`src/rtl/shift_seq_ctrl.sv`:
```
// shift_seq_ctrl: sequences a board-level shift register. A start request
// latches a pattern and a shift count, pulses sr_load for one cycle, then
// issues one sr_ena pulse per rising edge of the timebase tick until the
// programmed number of shifts has been issued, and ends with a done pulse.
//
// Ports
//   clk, areset          clock, asynchronous active-high reset
//   start, stop          sequence request / abort (stop wins)
//   tick                 timebase flag; each rising edge is one shift slot
//   pattern, num_shifts  latched when a start is accepted in IDLE
//   sr_load, sr_ena      shift register controls (never high together)
//   sr_data              latched pattern, stable while busy
//   busy, done           sequence active / one-cycle completion pulse
//   shift_cnt            shifts issued in the current sequence
//
// Build option: define SHIFT_SEQ_AUTO_RELOAD_EN to make DONE reload the
// latched pattern and repeat until stop or areset.

module shift_seq_ctrl #(
    parameter int WIDTH = 4,
    parameter int CNT_W = 4
) (
    input  logic             clk,
    input  logic             areset,
    input  logic             start,
    input  logic             stop,
    input  logic             tick,
    input  logic [WIDTH-1:0] pattern,
    input  logic [CNT_W-1:0] num_shifts,
    output logic             sr_load,
    output logic             sr_ena,
    output logic [WIDTH-1:0] sr_data,
    output logic             busy,
    output logic             done,
    output logic [CNT_W-1:0] shift_cnt
);

    typedef enum logic [1:0] {
        S_IDLE,
        S_LOAD,
        S_RUN,
        S_DONE
    } state_t;

    state_t           state_q;
    logic             tick_q;
    logic             load_q;
    logic             ena_q;
    logic             busy_q;
    logic             done_q;
    logic [WIDTH-1:0] data_q;
    logic [CNT_W-1:0] num_q;
    logic [CNT_W-1:0] cnt_q;
    logic [CNT_W-1:0] cnt_d;
    logic             tick_rise;

    // A held-high tick counts once: only the 0->1 transition is a slot.
    assign tick_rise = tick & ~tick_q;
    assign cnt_d     = cnt_q + {{(CNT_W-1){1'b0}}, 1'b1};

    // Pulse outputs default low every cycle; each state raises them for
    // the single cycle that follows the deciding edge.
    always_ff @(posedge clk or posedge areset) begin
        if (areset) begin
            state_q <= S_IDLE;
            tick_q  <= 1'b0;
            load_q  <= 1'b0;
            ena_q   <= 1'b0;
            busy_q  <= 1'b0;
            done_q  <= 1'b0;
            data_q  <= '0;
            num_q   <= '0;
            cnt_q   <= '0;
        end else begin
            tick_q <= tick;
            load_q <= 1'b0;
            ena_q  <= 1'b0;
            done_q <= 1'b0;
            unique case (state_q)
                S_IDLE: begin
                    if (start && !stop) begin
                        data_q  <= pattern;
                        num_q   <= num_shifts;
                        cnt_q   <= '0;
                        state_q <= S_LOAD;
                        load_q  <= 1'b1;
                        busy_q  <= 1'b1;
                    end
                end
                S_LOAD: begin
                    if (stop) begin
                        state_q <= S_IDLE;
                        busy_q  <= 1'b0;
                    end else if (num_q == '0) begin
                        state_q <= S_DONE;
                        busy_q  <= 1'b0;
                        done_q  <= 1'b1;
                    end else begin
                        state_q <= S_RUN;
                    end
                end
                S_RUN: begin
                    if (stop) begin
                        state_q <= S_IDLE;
                        busy_q  <= 1'b0;
                    end else if (tick_rise) begin
                        ena_q <= 1'b1;
                        cnt_q <= cnt_d;
                        // Finish on the same edge that issues the last shift.
                        if (cnt_d == num_q) begin
                            state_q <= S_DONE;
                            busy_q  <= 1'b0;
                            done_q  <= 1'b1;
                        end
                    end
                end
                S_DONE: begin
`ifdef SHIFT_SEQ_AUTO_RELOAD_EN
                    if (stop) begin
                        state_q <= S_IDLE;
                    end else begin
                        state_q <= S_LOAD;
                        load_q  <= 1'b1;
                        busy_q  <= 1'b1;
                        cnt_q   <= '0;
                    end
`else
                    state_q <= S_IDLE;
`endif
                end
                default: begin
                    state_q <= S_IDLE;
                    busy_q  <= 1'b0;
                end
            endcase
        end
    end

    assign sr_load   = load_q;
    assign sr_ena    = ena_q;
    assign sr_data   = data_q;
    assign busy      = busy_q;
    assign done      = done_q;
    assign shift_cnt = cnt_q;

endmodule

```
`config.mk`:
```
export PLATFORM = ihp-sg13g2
export DESIGN_NAME = shift_seq_ctrl
export DESIGN_NICKNAME = d
export VERILOG_FILES = /design/src/rtl/shift_seq_ctrl.sv
export SDC_FILE = /design/constraint.sdc
export NUM_CORES = 1
export LEC_CHECK = 0
export ABC_CLOCK_PERIOD_IN_PS = 1300
export BUFFER_PORTS_ARGS = -buffer_cell sg13g2_buf_1
export CAP_MARGIN = 20
export CORE_AREA = 18 18 81 84
export DETAILED_ROUTE_END_ITERATION = 10
export DIE_AREA = 0 0 99 102
export PLACE_DENSITY = 0.73
export SYNTH_ARGS = -nofsm -noshare
export SYNTH_HDL_FRONTEND = slang
export SYNTH_SLANG_ARGS = --single-unit
```
`constraint.sdc`:
```
create_clock -name clk -period 1.3 [get_ports clk]
set_clock_uncertainty 0.1 [all_clocks]
set_input_delay 0 -clock clk [delete_from_list [all_inputs] [get_ports clk]]
set_output_delay 0 -clock clk [all_outputs]
set_load 0.03 [all_outputs]
```
`ihp-sg13g2_excerpts/config.mk`:
```
# From ihp-sg13g2/config.mk (excerpt)
# A value set with ?= is a default, which the design's own settings replace.
export DONT_USE_CELLS += \
sg13g2_lgcp_1 \
sg13g2_sighold \
sg13g2_slgcp_1 \
sg13g2_dfrbp_2
export CORE_MARGIN ?= 17.5
export PLACE_DENSITY ?= 0.65
export MIN_ROUTING_LAYER    ?= Metal2
export MAX_ROUTING_LAYER    ?= Metal5
```
`ihp-sg13g2_excerpts/tech.lef`:
```
# From ihp-sg13g2/lef/sg13g2_tech.lef (excerpt)
LAYER Metal2
  TYPE ROUTING ;
  DIRECTION VERTICAL ;
  PITCH 0.48 ;
  WIDTH 0.20 ;
END Metal2
LAYER Metal3
  TYPE ROUTING ;
  DIRECTION HORIZONTAL ;
  PITCH 0.42 ;
  WIDTH 0.20 ;
END Metal3
LAYER Metal4
  TYPE ROUTING ;
  DIRECTION VERTICAL ;
  PITCH 0.48 ;
  WIDTH 0.20 ;
END Metal4
LAYER Metal5
  TYPE ROUTING ;
  DIRECTION HORIZONTAL ;
  PITCH 0.42 ;
  WIDTH 0.20 ;
END Metal5
# From ihp-sg13g2/lef/sg13g2_stdcell.lef (excerpt)
SITE CoreSite
  CLASS CORE ;
  SIZE 0.48 BY 3.78 ;
END CoreSite
```
`ihp-sg13g2_excerpts/setRC.tcl`:
```
# From ihp-sg13g2/setRC.tcl (excerpt)
# Resistance in kohm and capacitance in pF, per um of wire. Final timing uses extracted values instead.
set_layer_rc -layer Metal2 -resistance 2.53519E-03 -capacitance 1.69121E-04
set_layer_rc -layer Metal3 -resistance 1.54329E-03 -capacitance 1.82832E-04
set_layer_rc -layer Metal4 -resistance 6.31424E-04 -capacitance 1.66454E-04
set_layer_rc -layer Metal5 -resistance 6.84051E-04 -capacitance 8.57431E-05
set_wire_rc -signal -resistance 2.07259E-03 -capacitance 1.73072E-04
set_wire_rc -clock -resistance 2.48603E-03 -capacitance 1.44812E-04
```
`ihp-sg13g2_excerpts/cells.lib`:
```
/* Parts of the Liberty data used for synthesis and timing (excerpt, values as in the source). It
   holds, for a selection of cell families, the type with the most instances after synthesis of the
   first run. It also covers part of the worst setup path after layout of the first run. Some of
   that path's arcs have their delay table, with only the index points near the path's slews and
   loads. Other cells, attributes and tables are omitted. */
/* ihp-sg13g2/lib/sg13g2_stdcell_typ_1p20V_25C.lib */
library (sg13g2_stdcell_typ_1p20V_25C) {
  delay_model : table_lookup;
  capacitive_load_unit (1,pf);
  leakage_power_unit : "1pW";
  time_unit : "1ns";
  voltage_unit : "1V";
  input_threshold_pct_fall : 50;
  input_threshold_pct_rise : 50;
  nom_temperature : 25;
  nom_voltage : 1.2;
  output_threshold_pct_fall : 50;
  output_threshold_pct_rise : 50;
  slew_lower_threshold_pct_fall : 20;
  slew_lower_threshold_pct_rise : 20;
  slew_upper_threshold_pct_fall : 80;
  slew_upper_threshold_pct_rise : 80;
  operating_conditions (sg13g2_stdcell_typ_1p20V_25C) {
    process : 1;
    temperature : 25;
    voltage : 1.2;
  }
  lu_table_template (TIMING_DELAY_7x7ds1) {
    variable_1 : input_net_transition;
    variable_2 : total_output_net_capacitance;
  }
  cell (sg13g2_dfrbpq_1) {
    area : 48.9888;
    cell_leakage_power : 510.516;
    pin (Q) {
      direction : "output";
      function : "IQ";
    }
    pin (CLK) {
      direction : "input";
      capacitance : 0.00276968;
    }
    pin (D) {
      direction : "input";
      capacitance : 0.00141962;
    }
    pin (RESET_B) {
      direction : "input";
      capacitance : 0.00508666;
    }
    ff (IQ,IQN) {
      clear : "RESET_B'";
      clocked_on : "CLK";
      next_state : "D";
    }
  }
  cell (sg13g2_dlygate4sd3_1) {
    area : 16.3296;
    pin (X) {
      direction : "output";
      function : "A";
      timing () {
        related_pin : "A";
        timing_sense : positive_unate;
        timing_type : combinational;
        cell_rise (TIMING_DELAY_7x7ds1) {
          index_1 ("0.0186, 0.0966");
          index_2 ("0.001, 0.0234");
          values ( \
            "0.345051, 0.422955", \
            "0.385669, 0.463611" \
          );
        }
      }
    }
    pin (A) {
      direction : "input";
      capacitance : 0.00150175;
    }
  }
  cell (sg13g2_inv_1) {
    area : 5.4432;
    cell_leakage_power : 63.0032;
    pin (Y) {
      direction : "output";
      function : "!(A)";
      timing () {
        related_pin : "A";
        timing_sense : negative_unate;
        timing_type : combinational;
        cell_rise (TIMING_DELAY_7x7ds1) {
          index_1 ("0.174, 0.3294");
          index_2 ("0.001, 0.0234");
          values ( \
            "0.0494593, 0.16103", \
            "0.06145, 0.213087" \
          );
        }
      }
    }
    pin (A) {
      direction : "input";
      capacitance : 0.00286745;
    }
  }
  cell (sg13g2_mux2_1) {
    area : 18.144;
    cell_leakage_power : 246.339;
    pin (X) {
      direction : "output";
      function : "(!S*A0)+(S*A1)";
    }
    pin (A0) {
      direction : "input";
      capacitance : 0.00278055;
    }
    pin (A1) {
      direction : "input";
      capacitance : 0.00288461;
    }
    pin (S) {
      direction : "input";
      capacitance : 0.00505031;
    }
  }
  cell (sg13g2_nand2b_1) {
    area : 9.072;
    cell_leakage_power : 128.618;
    pin (Y) {
      direction : "output";
      function : "!(!A_N*B)";
    }
    pin (A_N) {
      direction : "input";
      capacitance : 0.00224218;
    }
    pin (B) {
      direction : "input";
      capacitance : 0.00302537;
    }
  }
  cell (sg13g2_nand3_1) {
    area : 9.072;
    pin (Y) {
      direction : "output";
      function : "!(A*B*C)";
      timing () {
        related_pin : "C";
        timing_sense : negative_unate;
        timing_type : combinational;
        cell_fall (TIMING_DELAY_7x7ds1) {
          index_1 ("0.0186, 0.0966, 0.174");
          index_2 ("0.001, 0.0234, 0.039");
          values ( \
            "0.0571511, 0.192513, 0.285443", \
            "0.0828929, 0.223763, 0.317191", \
            "0.099889, 0.250183, 0.344842" \
          );
        }
      }
    }
    pin (A) {
      direction : "input";
      capacitance : 0.00287977;
    }
    pin (B) {
      direction : "input";
      capacitance : 0.00300949;
    }
    pin (C) {
      direction : "input";
      capacitance : 0.00297917;
    }
  }
  cell (sg13g2_nor2b_1) {
    area : 9.072;
    pin (Y) {
      direction : "output";
      function : "!(A+!B_N)";
      timing () {
        related_pin : "B_N";
        timing_sense : positive_unate;
        timing_type : combinational;
        cell_rise (TIMING_DELAY_7x7ds1) {
          index_1 ("0.0186, 0.0966");
          index_2 ("0.001, 0.0234");
          values ( \
            "0.0718906, 0.203199", \
            "0.105429, 0.236985" \
          );
        }
      }
    }
    pin (A) {
      direction : "input";
      capacitance : 0.00292348;
    }
    pin (B_N) {
      direction : "input";
      capacitance : 0.00226593;
    }
  }
  cell (sg13g2_o21ai_1) {
    area : 9.072;
    cell_leakage_power : 126.64;
    pin (Y) {
      direction : "output";
      function : "!((A1+A2)*B1)";
      timing () {
        related_pin : "A2";
        timing_sense : negative_unate;
        timing_type : combinational;
        cell_rise (TIMING_DELAY_7x7ds1) {
          index_1 ("0.0186, 0.0966, 0.174");
          index_2 ("0.001, 0.0234, 0.039");
          values ( \
            "0.0584838, 0.216364, 0.323736", \
            "0.0878974, 0.251992, 0.359716", \
            "0.108542, 0.286795, 0.394957" \
          );
        }
      }
    }
    pin (A1) {
      direction : "input";
      capacitance : 0.00337155;
    }
    pin (A2) {
      direction : "input";
      capacitance : 0.0033406;
    }
    pin (B1) {
      direction : "input";
      capacitance : 0.00320963;
    }
  }
}
```
# Use of the excerpt's cells after synthesis of the first run
[synth_cell_usage]
columns = ["cell", "n", "total_area_um2"]
rows = [
  ["dfrbpq_1", 19, 930.8],
  ["o21ai_1", 10, 90.7],
  ["mux2_1", 9, 163.3],
  ["inv_1", 6, 32.7],
  ["nand2b_1", 5, 45.4],
  ["nand3_1", 5, 45.4],
  ["nor2b_1", 4, 36.3],
  ["types not in the excerpt (14)", 27, 281.2],
  ["all cells", 85, 1625.7],
]

# Worst setup path after layout of the first run, arc by arc
# With extracted wires. A load is pins plus wire; the timer also models wire resistance, so a delay can differ from the table's value at that load.
[layout_launch]
kind = "input to register"
port_arrival_ns = 0.0000
[layout_arcs]
columns = ["cell", "pins", "edges", "wire_delay_in_ns", "input_slew_ns", "output_load_pF", "arc_delay_ns"]
rows = [
  ["dlygate4sd3_1", "A to X", "rise to rise", 0.0000, 0.0000, 0.0030, 0.3423],
  ["buf_1", "A to X", "rise to rise", 0.0000, 0.0346, 0.0062, 0.0718],
  ["nor2b_1", "B_N to Y", "rise to rise", 0.0001, 0.0348, 0.0157, 0.1650],
  ["nand3_1", "C to Y", "rise to fall", 0.0002, 0.1439, 0.0277, 0.2655],
  ["inv_1", "A to Y", "fall to rise", 0.0006, 0.2461, 0.0124, 0.1212],
  ["nand3_1", "C to Y", "rise to fall", 0.0000, 0.0993, 0.0048, 0.1074],
  ["o21ai_1", "A2 to Y", "fall to rise", 0.0000, 0.0748, 0.0056, 0.1132],
]
[layout_path_end]
arrival_time_ns = 1.1875
required_time_ns = 1.2524
setup_slack_ns = 0.0649

==> results of run 1 <==
layout make-up:
class / instances / share of cell area, %
clock buffers: 5 / 2.201
clock inverters: 1 / 0.2641
inverters: 6 / 1.585
multi-input cells: 58 / 31.07
flip-flops and latches: 19 / 45.25
repair buffers: 41 / 19.63
through the flow:
| stage | TNS, ns | instance area, um2 | utilization (%) | hold WS [ns] | setup WS (ns) |
|---|---|---|---|---|---|
| after floorplan | 0 | 1626 | - | -0.06777 | 0.08212 |
| after global routing | -0.01411 | 2061 | 51.40 | 0.02842 | -0.01411 |
| after detailed placement | 0 | 1822 | 45.43 | 0.00006348 | 0.06965 |
| final | 0 | 2061 | 51.40 | 0.03228 | 0.06488 |
| after global placement | 0 | 1822 | 45.43 | -0.004605 | 0.1398 |
| after CTS | 0 | 2052 | 51.18 | 0.03258 | 0.07077 |
per-layer routing:
metal   share of wire [%]  vias up
Metal5                  0        -
Metal4                1.5        0
Metal2                 56      313
Metal1                  -      396
Metal3                 42        8
final timing paths:
kind | start | end | slack [ns] | cells after the start
worst max-delay path | tick | shift_cnt[2] | 0.06 | 7
min in group asynchronous | areset | num_q[3] | 0.35 | 3
worst min register to register | shift_cnt[3] | shift_cnt[3] | 0.22 | 1
worst max register to register | state_q[0] | shift_cnt[2] | 0.10 | 5
worst min-delay path | start | state_q[0] | 0.03 | 5
max in group asynchronous | areset | sr_load | 0.45 | 4
state kept, by name, summed over array words and instances (netlist names):
| signal | count |
|---|---|
| shift_cnt | 4 |
| busy | 1 |
| state_q | 2 |
| tick_q | 1 |
| sr_data | 4 |
| sr_load | 1 |
| num_q | 4 |
| done | 1 |
| sr_ena | 1 |
power groups by stage:
| stage | combinational (uW) | sequential (uW) | clock, uW |
|---|---|---|---|
| final | 312 | 987 | 201 |
| after CTS | 307 | 988 | 204 |
| after floorplan | 163 | 1040 | 0 |
| after global placement | 278 | 996 | 0 |
| after detailed placement | 289 | 997 | 0 |
| after global routing | 341 | 1000 | 234 |
timing repair:
action,4_1_cts,5_1_grt
hold endpoints to repair,14,0
setup endpoints to repair,0,1
resized for setup,0,1
setup buffers,0,1
hold buffers,11,0
critical path: stages:
cell and delay [ns]:
dlygate4sd3_1 0.34, buf_1 0.07, nor2b_1 0.17, nand3_1 0.27
inv_1 0.12, nand3_1 0.11, o21ai_1 0.11
placed cells by master (no fill, tap or decap):
cell type and count:
a21oi_1 3, buf_2 5, buf_1 29, xnor2_1 4, or2_1 1, nand2b_2 1
nand4_1 2, nor4_1 1, a221oi_1 1, dfrbpq_1 18, nand2b_1 5, nand2_1 3
inv_1 7, nor2_2 1, nor2b_1 4, nor3_1 1, dfrbpq_2 1, mux2_1 9
nor2_1 5, a21o_1 2, nand3_1 5, dlygate4sd3_1 11, buf_4 1, o21ai_1 10
cells by family after synthesis:
kind of cell / synth area share, %
AND/OR/NAND/NOR: 16.07
flip-flops: 57.25
AO/OA/AOI/OAI: 9.710
multiplexers: 10.04
buffers and inverters: 3.348
XOR/XNOR: 3.571
==> flow_metrics.env, run 1 <==
export IMPL_seq_power_share_pct=65.8
export IMPL_switchingPower_uw=339.8
export IMPL_report_power_total_uw=1500
export IMPL_fillers=232
export IMPL_cts_clk_slew_worst_paths_ns=0.06
export IMPL_antenna_cells=0
export IMPL_ant_nets=0
export IMPL_io_pins=25
export IMPL_use_metal3_pct=6.652
export IMPL_critPathKind="primary input to register"
export IMPL_ys_top_cells_by_count="dfrbpq_1, o21ai_1, mux2_1, inv_1"
export IMPL_p_clk_share_pct=13.4
export IMPL_metal3_length_um=1252
export IMPL_dr_wl_metal4_um=43
export IMPL_status="completed"
export IMPL_initial_core_util_pct=40.54
export IMPL_grt_total_usage_pct=4.673
export IMPL_synthesis_area_um2=1626
export IMPL_critPathRequiredTime_ns=1.25
export IMPL_leakage_uw=0.1325
export IMPL_clk_path_buf_depth=2
export IMPL_synth_cell_types=21
export IMPL_p_per_area_nw_per_um2=727.7
export IMPL_place_gp_congestion=0.5259
export IMPL_tapCellCount=0
export IMPL_grt_pass1_vias=754
export IMPL_drive_above_1_share_pct=6.923
export IMPL_arrival_ns=1.19
export IMPL_drcViolationCount=0
export IMPL_core_region_area_um2=4010
export IMPL_cts_buffers=5
export IMPL_ys_ff_latch=19
export IMPL_overflow=0
export IMPL_yosys_warnings=1
export IMPL_die_w_um=99
export IMPL_top_usage_layer="Metal2"
export IMPL_cts_root_buffer_cell="buf_2"
export IMPL_wl_metal2_um=1661
export IMPL_timing_final_crit_share_pct=95.01
export IMPL_cap_violations=0
export IMPL_grt_max_degree=9
export IMPL_clk_insertion_delay_late_ns=0.19
export IMPL_num_vias=717
export IMPL_cp_max_fo=6
export IMPL_ys_top_cells_by_area="dfrbpq_1, mux2_1, o21ai_1"
export IMPL_synthToLayoutAreaGrowth_pct=26.79
export IMPL_syn_avg_cell_area_um2=19.13
export IMPL_yosysMostFrequentCell="dfrbpq_1"
export IMPL_switching_share_pct=22.65
export IMPL_wire_per_inst_um=22.75
export IMPL_critPathLaunchType="primary input"
export IMPL_htreeDepth=2
export IMPL_instances_no_fill=130
export IMPL_worst_slew_pin_slew_ns=0.2487
export IMPL_max_clock_freq_mhz=809.6
export IMPL_wl_um=2958
export IMPL_setup_violations=0
export IMPL_drv_fanout=0
export IMPL_first_pass_iters=4
export IMPL_syn_num_nets=98
export IMPL_internal_power_uw=1160
export IMPL_portBuffers=24
export IMPL_synth_ff_type="dfrbpq_1"
export IMPL_slew_violations=0
export IMPL_synthCells=85
export IMPL_fin_nets=144
export IMPL_holdCritPathClass="primary input to register"
export IMPL_min_period_ns=1.235
export IMPL_synth_top_cell_area_share_pct=57.25
export IMPL_placementRows=17
export IMPL_drtIter0Drc=32
export IMPL_comb_power_share_pct=20.8
export IMPL_multi_input_area_um2=640.5
export IMPL_hold_violations=0
export IMPL_grt_pass1_wl_um=4903
export IMPL_peakVddDrop_uv=5083
export IMPL_cts_sinks=19
export IMPL_grtUsagemetal2_pct=12.65
export IMPL_ff_latch_area_um2=932.6
export IMPL_viasPerCell=5.515
export IMPL_place_inst=112
export IMPL_endpoint_kind="register"
export IMPL_hpwl_um=2204
export IMPL_ys_seq_area_share_pct=57.25
export IMPL_relSlewSlack_pct=90.08
export IMPL_antenna_found_initial=0
export IMPL_synth_top_area_cell="dfrbpq_1"
export IMPL_dieArea_um2=10100
export IMPL_use_metal4_pct=0
export IMPL_cts_tree="built"
export IMPL_die_height_um=102
(Power assumes the default switching activity.)
==> run 2, diff against run 1 <==
--- a/config.mk
+++ b/config.mk
@@ -6,12 +6,14 @@
 export NUM_CORES = 1
 export LEC_CHECK = 0
 export ABC_CLOCK_PERIOD_IN_PS = 1300
-export BUFFER_PORTS_ARGS = -buffer_cell sg13g2_buf_1
 export CAP_MARGIN = 20
 export CORE_AREA = 18 18 81 84
 export DETAILED_ROUTE_END_ITERATION = 10
 export DIE_AREA = 0 0 99 102
-export PLACE_DENSITY = 0.73
+export DONT_BUFFER_PORTS = 1
+export GPL_TIMING_DRIVEN = 0
+export PLACE_DENSITY = 0.65
+export REMOVE_ABC_BUFFERS = 1
 export SYNTH_ARGS = -nofsm -noshare
 export SYNTH_HDL_FRONTEND = slang
 export SYNTH_SLANG_ARGS = --single-unit
==> flow_metrics.env, run 2 (synthesis gave the netlist of run 1 again) <==
export IMPL_status="completed"
export IMPL_place_inst=87
export IMPL_portBuffers=0
export IMPL_holdCritPathClass="primary input to asynchronous set/reset pin"
export IMPL_clk_path_buf_depth=2
export IMPL_grt_total_usage_pct=4.161
export IMPL_cts_buffers=5
export IMPL_grt_pass1_wl_um=4420
export IMPL_crit_family="flip-flops"
export IMPL_initial_core_util_pct=40.54
export IMPL_internal_power_uw=1138
export IMPL_grt_max_degree=10
export IMPL_place_gp_congestion=0.5043
export IMPL_tns_ns=0
export IMPL_critPathLaunchType="register"
export IMPL_peakVddDrop_uv=6232
export IMPL_clk_insertion_delay_late_ns=0.19
export IMPL_htreeDepth=2
export IMPL_critPathKind="register to register"
export IMPL_tapCellCount=0
export IMPL_antenna_found_initial=0
export IMPL_num_vias=646
export IMPL_cp_max_fo=5
export IMPL_timing_final_crit_share_pct=98.01
export IMPL_ff_latch_area_um2=936.2
export IMPL_seq_power_share_pct=72.3
export IMPL_first_pass_iters=4
export IMPL_instances_no_fill=107
export IMPL_placementRows=17
export IMPL_core_region_area_um2=4010
export IMPL_cts_clk_slew_worst_paths_ns=0.05
export IMPL_ant_nets=0
export IMPL_worst_slew_pin_slew_ns=0.2370
export IMPL_cts_root_buffer_cell="buf_2"
export IMPL_stdcell_area_um2=1891
export IMPL_worstReg2RegStart="shift_cnt[2]"
export IMPL_p_per_area_nw_per_um2=771.4
export IMPL_final_common_cell="dfrbpq_1"
export IMPL_rsz0062_at_grt="yes"
export IMPL_die_height_um=102
export IMPL_critPathLaunch="shift_cnt[2]"
export IMPL_fin_nets=121
export IMPL_drcViolationCount=0
export IMPL_dp_slack_ns=-0.1109
export IMPL_multi_input_area_um2=640.5
export IMPL_viasPerCell=6.037
export IMPL_dieArea_um2=10100
export IMPL_setup_violations=0
export IMPL_slew_violations=0
export IMPL_drv_fanout=0
export IMPL_drtIter0Drc=38
export IMPL_crit_buf_inv=1
export IMPL_cts_sinks=19
export IMPL_fillers=229
export IMPL_leakage_uw=0.1438
export IMPL_cts_tree="built"
export IMPL_wl_um=2710
export IMPL_comb_power_share_pct=14.3
export IMPL_crit_chain="xnor2_1 > mux2_1 > o21ai_1 > nand4_1 > buf_1 > a21o_1"
export IMPL_switchingPower_uw=320.4
export IMPL_hold_violations=0
export IMPL_fin_ws_ns=0.02592
export IMPL_min_period_ns=1.274
export IMPL_p_clk_share_pct=13.4
export IMPL_max_clock_freq_mhz=784.9
export IMPL_overflow=0
export IMPL_relSlewSlack_pct=90.55
export IMPL_die_w_um=99
export IMPL_critPathRequiredTime_ns=1.28
export IMPL_grt_pass1_vias=674
export IMPL_switching_share_pct=21.97
export IMPL_arrival_ns=1.25
export IMPL_cpPeakStageDelay_ns=0.26
export IMPL_place_area_um2=1633
export IMPL_wire_per_inst_um=25.33
export IMPL_io_pins=25
export IMPL_synthToLayoutAreaGrowth_pct=16.29
export IMPL_hpwl_um=2106
export IMPL_drive_above_1_share_pct=9.346
export IMPL_cap_violations=0
export IMPL_endpoint_kind="register"
export IMPL_final_cell_mix="dfrbpq_1, dlygate4sd3_1, o21ai_1, mux2_1"
export IMPL_antenna_cells=0
export IMPL_slowest_stage="dfrbpq_2"
==> run 2: changes by cell type in the layout (fill, tap and decap cells not counted) <==
cell,previous run,this run
buf_1,29,7
dfrbpq_2,1,3
dfrbpq_1,18,16
buf_4,1,0
==> run 2: cell type report <==
class	count	area share [%]
Inverter	6	1.727
Timing Repair Buffer	18	12.19
Clock buffer	5	2.399
Multi-Input combinational cell	58	33.88
Sequential cell	19	49.52
Clock inverter	1	0.2879
==> run 2: stage by stage <==
step	hold slack [ns]	power [uW]	utilization (%)
after global routing	0.0003258	1531	47.15
after detailed placement	-0.06729	1247	40.72
after floorplan	-0.06777	1195	-
after CTS	0.009019	1466	46.92
after global placement	-0.06723	1232	40.00
final	0.01431	1458	47.15
==> run 2: worst register-to-register path, delay by kind of cell (launching register included) <==
kind | cells | stage delay, ns
AND/OR/NAND/NOR | 1 | 0.15
buffers and inverters | 1 | 0.10
multiplexers | 1 | 0.19
flip-flops | 1 | 0.26
AO/OA/AOI/OAI | 2 | 0.24
XOR/XNOR | 1 | 0.14
==> run 2: path summary, 6_finish.rpt <==
check / endpoint / slack, ns / cells after the start
setup / recovery: busy / 0.03 / 6
hold / removal: state_q[1] / 0.01 / 2
setup reg to reg: busy / 0.03 / 6
hold reg to reg: num_q[3] / 0.25 / 1
max in group asynchronous: state_q[0] / 0.68 / 3
min in group clk: tick_q / 0.11 / 1
==> run 2: routing by layer <==
layer	GRT usage, %	wire [um]	vias up
Metal2	10.01	1378	286
Metal3	6.912	1275	11
Metal1	-	-	349
Metal5	0	0	-
Metal4	0	57	0
==> run 2: repair_timing <==
item	in CTS	in global routing
hold endpoints to repair	17	0
setup endpoints to repair	2	2
hold buffers	11	0
gates resized for setup	2	1
setup buffers	2	1
pin swaps	3	1
==> run 2: power groups by stage <==
stage                     Combinational (uW)  Sequential (uW)  Clock (uW)
after floorplan                          153             1040           0
after global placement                   166             1070           0
after detailed placement                 181             1070           0
after CTS                                208             1060         200
after global routing                     230             1070         233
final                                    208             1050         195
==> run 3, diff against run 2 <==
--- a/config.mk
+++ b/config.mk
@@ -7,12 +7,14 @@
 export LEC_CHECK = 0
 export ABC_CLOCK_PERIOD_IN_PS = 1300
 export CAP_MARGIN = 20
+export CELL_PAD_IN_SITES_DETAIL_PLACEMENT = 0
+export CELL_PAD_IN_SITES_GLOBAL_PLACEMENT = 1
 export CORE_AREA = 18 18 81 84
 export DETAILED_ROUTE_END_ITERATION = 10
 export DIE_AREA = 0 0 99 102
 export DONT_BUFFER_PORTS = 1
 export GPL_TIMING_DRIVEN = 0
-export PLACE_DENSITY = 0.65
+export PLACE_DENSITY = 0.77
 export REMOVE_ABC_BUFFERS = 1
 export SYNTH_ARGS = -nofsm -noshare
 export SYNTH_HDL_FRONTEND = slang
==> flow_metrics.env, run 3 (synthesis gave the netlist of run 1 again) <==
export IMPL_final_common_cell="dfrbpq_1"
export IMPL_cap_violations=0
export IMPL_peakVddDrop_uv=6488
export IMPL_grt_max_degree=10
export IMPL_cts_buffers=5
export IMPL_grt_total_usage_pct=4.130
export IMPL_stdcell_area_um2=1891
export IMPL_rsz0062_at_grt="yes"
export IMPL_fin_nets=121
export IMPL_antenna_cells=0
export IMPL_endpoint_kind="register"
export IMPL_hpwl_um=2001
export IMPL_slew_violations=0
export IMPL_hold_violations=0
export IMPL_timing_final_crit_share_pct=99.05
export IMPL_drcViolationCount=0
export IMPL_drv_fanout=0
export IMPL_cts_root_buffer_cell="buf_2"
export IMPL_num_vias=634
export IMPL_critPathLaunchType="register"
export IMPL_drtIter0Drc=40
export IMPL_wire_per_inst_um=26.20
export IMPL_first_pass_iters=4
export IMPL_wl_um=2803
export IMPL_instances_no_fill=107
export IMPL_place_gp_congestion=0.5098
export IMPL_relSlewSlack_pct=90.65
export IMPL_dieArea_um2=10100
export IMPL_place_area_um2=1633
export IMPL_die_height_um=102
export IMPL_ant_nets=0
export IMPL_synthToLayoutAreaGrowth_pct=16.29
export IMPL_initial_core_util_pct=40.54
export IMPL_cp_max_fo=5
export IMPL_antenna_found_initial=0
export IMPL_core_region_area_um2=4010
export IMPL_die_w_um=99
export IMPL_p_per_area_nw_per_um2=772.4
export IMPL_arrival_ns=1.27
export IMPL_clk_insertion_delay_late_ns=0.19
export IMPL_cts_sinks=19
export IMPL_placementRows=17
export IMPL_setup_violations=0
export IMPL_io_pins=25
export IMPL_place_inst=87
export IMPL_final_cell_mix="dfrbpq_1, dlygate4sd3_1, o21ai_1, mux2_1"
export IMPL_multi_input_area_um2=640.5
export IMPL_fillers=243
export IMPL_grt_pass1_wl_um=4384
export IMPL_critPathKind="register to register"
export IMPL_leakage_uw=0.1410
export IMPL_htreeDepth=2
export IMPL_grt_pass1_vias=649
export IMPL_cts_tree="built"
export IMPL_ff_latch_area_um2=936.2
export IMPL_drive_above_1_share_pct=9.346
export IMPL_worst_slew_pin_slew_ns=0.2345
export IMPL_overflow=0
export IMPL_clk_path_buf_depth=2
export IMPL_critPathRequiredTime_ns=1.28
export IMPL_min_period_ns=1.288
export IMPL_viasPerCell=5.925
export IMPL_tapCellCount=0
export IMPL_portBuffers=0
export IMPL_max_clock_freq_mhz=776.6
export IMPL_status="completed"
export IMPL_cts_clk_slew_worst_paths_ns=0.06
export IMPL_holdCritPathClass="primary input to asynchronous set/reset pin"
[run 3: cell counts in the layout (fill, tap and decap cells not counted)]
No cell type changed its count.
[run 3: power by group]
part | internal, uW | switching, uW
Combinational | 128 | 80.0
Clock | 78.7 | 120
Sequential | 931 | 123
[run 3: metrics by stage]
step                setup TNS (ns)  hold WS (ns)  setup WS (ns)  utilization [%]  total power (uW)
CTS                              0      0.003009       0.005602            46.56              1460
global placement          -0.08983      -0.06735       -0.06592            40.00              1234
floorplan                        0      -0.06777        0.08127                -              1195
finish                           0      0.001170        0.01232            47.15              1460
detailed placement         -0.1311      -0.06744       -0.08726            40.72              1244
global route               -0.1520      0.006128       -0.09291            47.15              1526
[run 3: path summary, 6_finish.rpt]
path	from	slack [ns]	cells after the start	endpoint
worst max-delay path	shift_cnt[2]	0.01	6	busy
min in group clk	tick	0.11	1	tick_q
worst max register to register	shift_cnt[2]	0.01	6	busy
worst min-delay path	areset	0.001	2	state_q[1]
worst min register to register	num_q[2]	0.25	1	num_q[2]
max in group asynchronous	areset	0.69	3	sr_data[0]
[run 3: layer usage]
metal / global-route usage, % / up-vias / wire [um]
Metal3: 6.689 / 9 / 1294
Metal4: 0 / 0 / 31
Metal2: 10.16 / 276 / 1477
Metal1: - / 349 / -
Metal5: 0 / - / 0
[run 3: repair_timing]
action	4_1_cts	5_1_grt
hold endpoints to repair	16	0
hold buffers	11	0
setup buffers	0	3
setup endpoints to repair	2	2
resized for setup	2	1
pin swaps	0	2
[run 3: layout make-up]
cell class	count	area share, %
Clock buffer	5	2.399
Multi-Input combinational cell	58	33.88
Clock inverter	1	0.2879
Timing Repair Buffer	18	12.19
Inverter	6	1.727
Sequential cell	19	49.52
[run 3: worst max-delay path: stages, from the launching register on]
cell and delay [ns]:
dfrbpq_2 0.26, xnor2_1 0.13, mux2_1 0.19, o21ai_1 0.12, nand4_1 0.17, buf_1 0.11, a21o_1 0.10
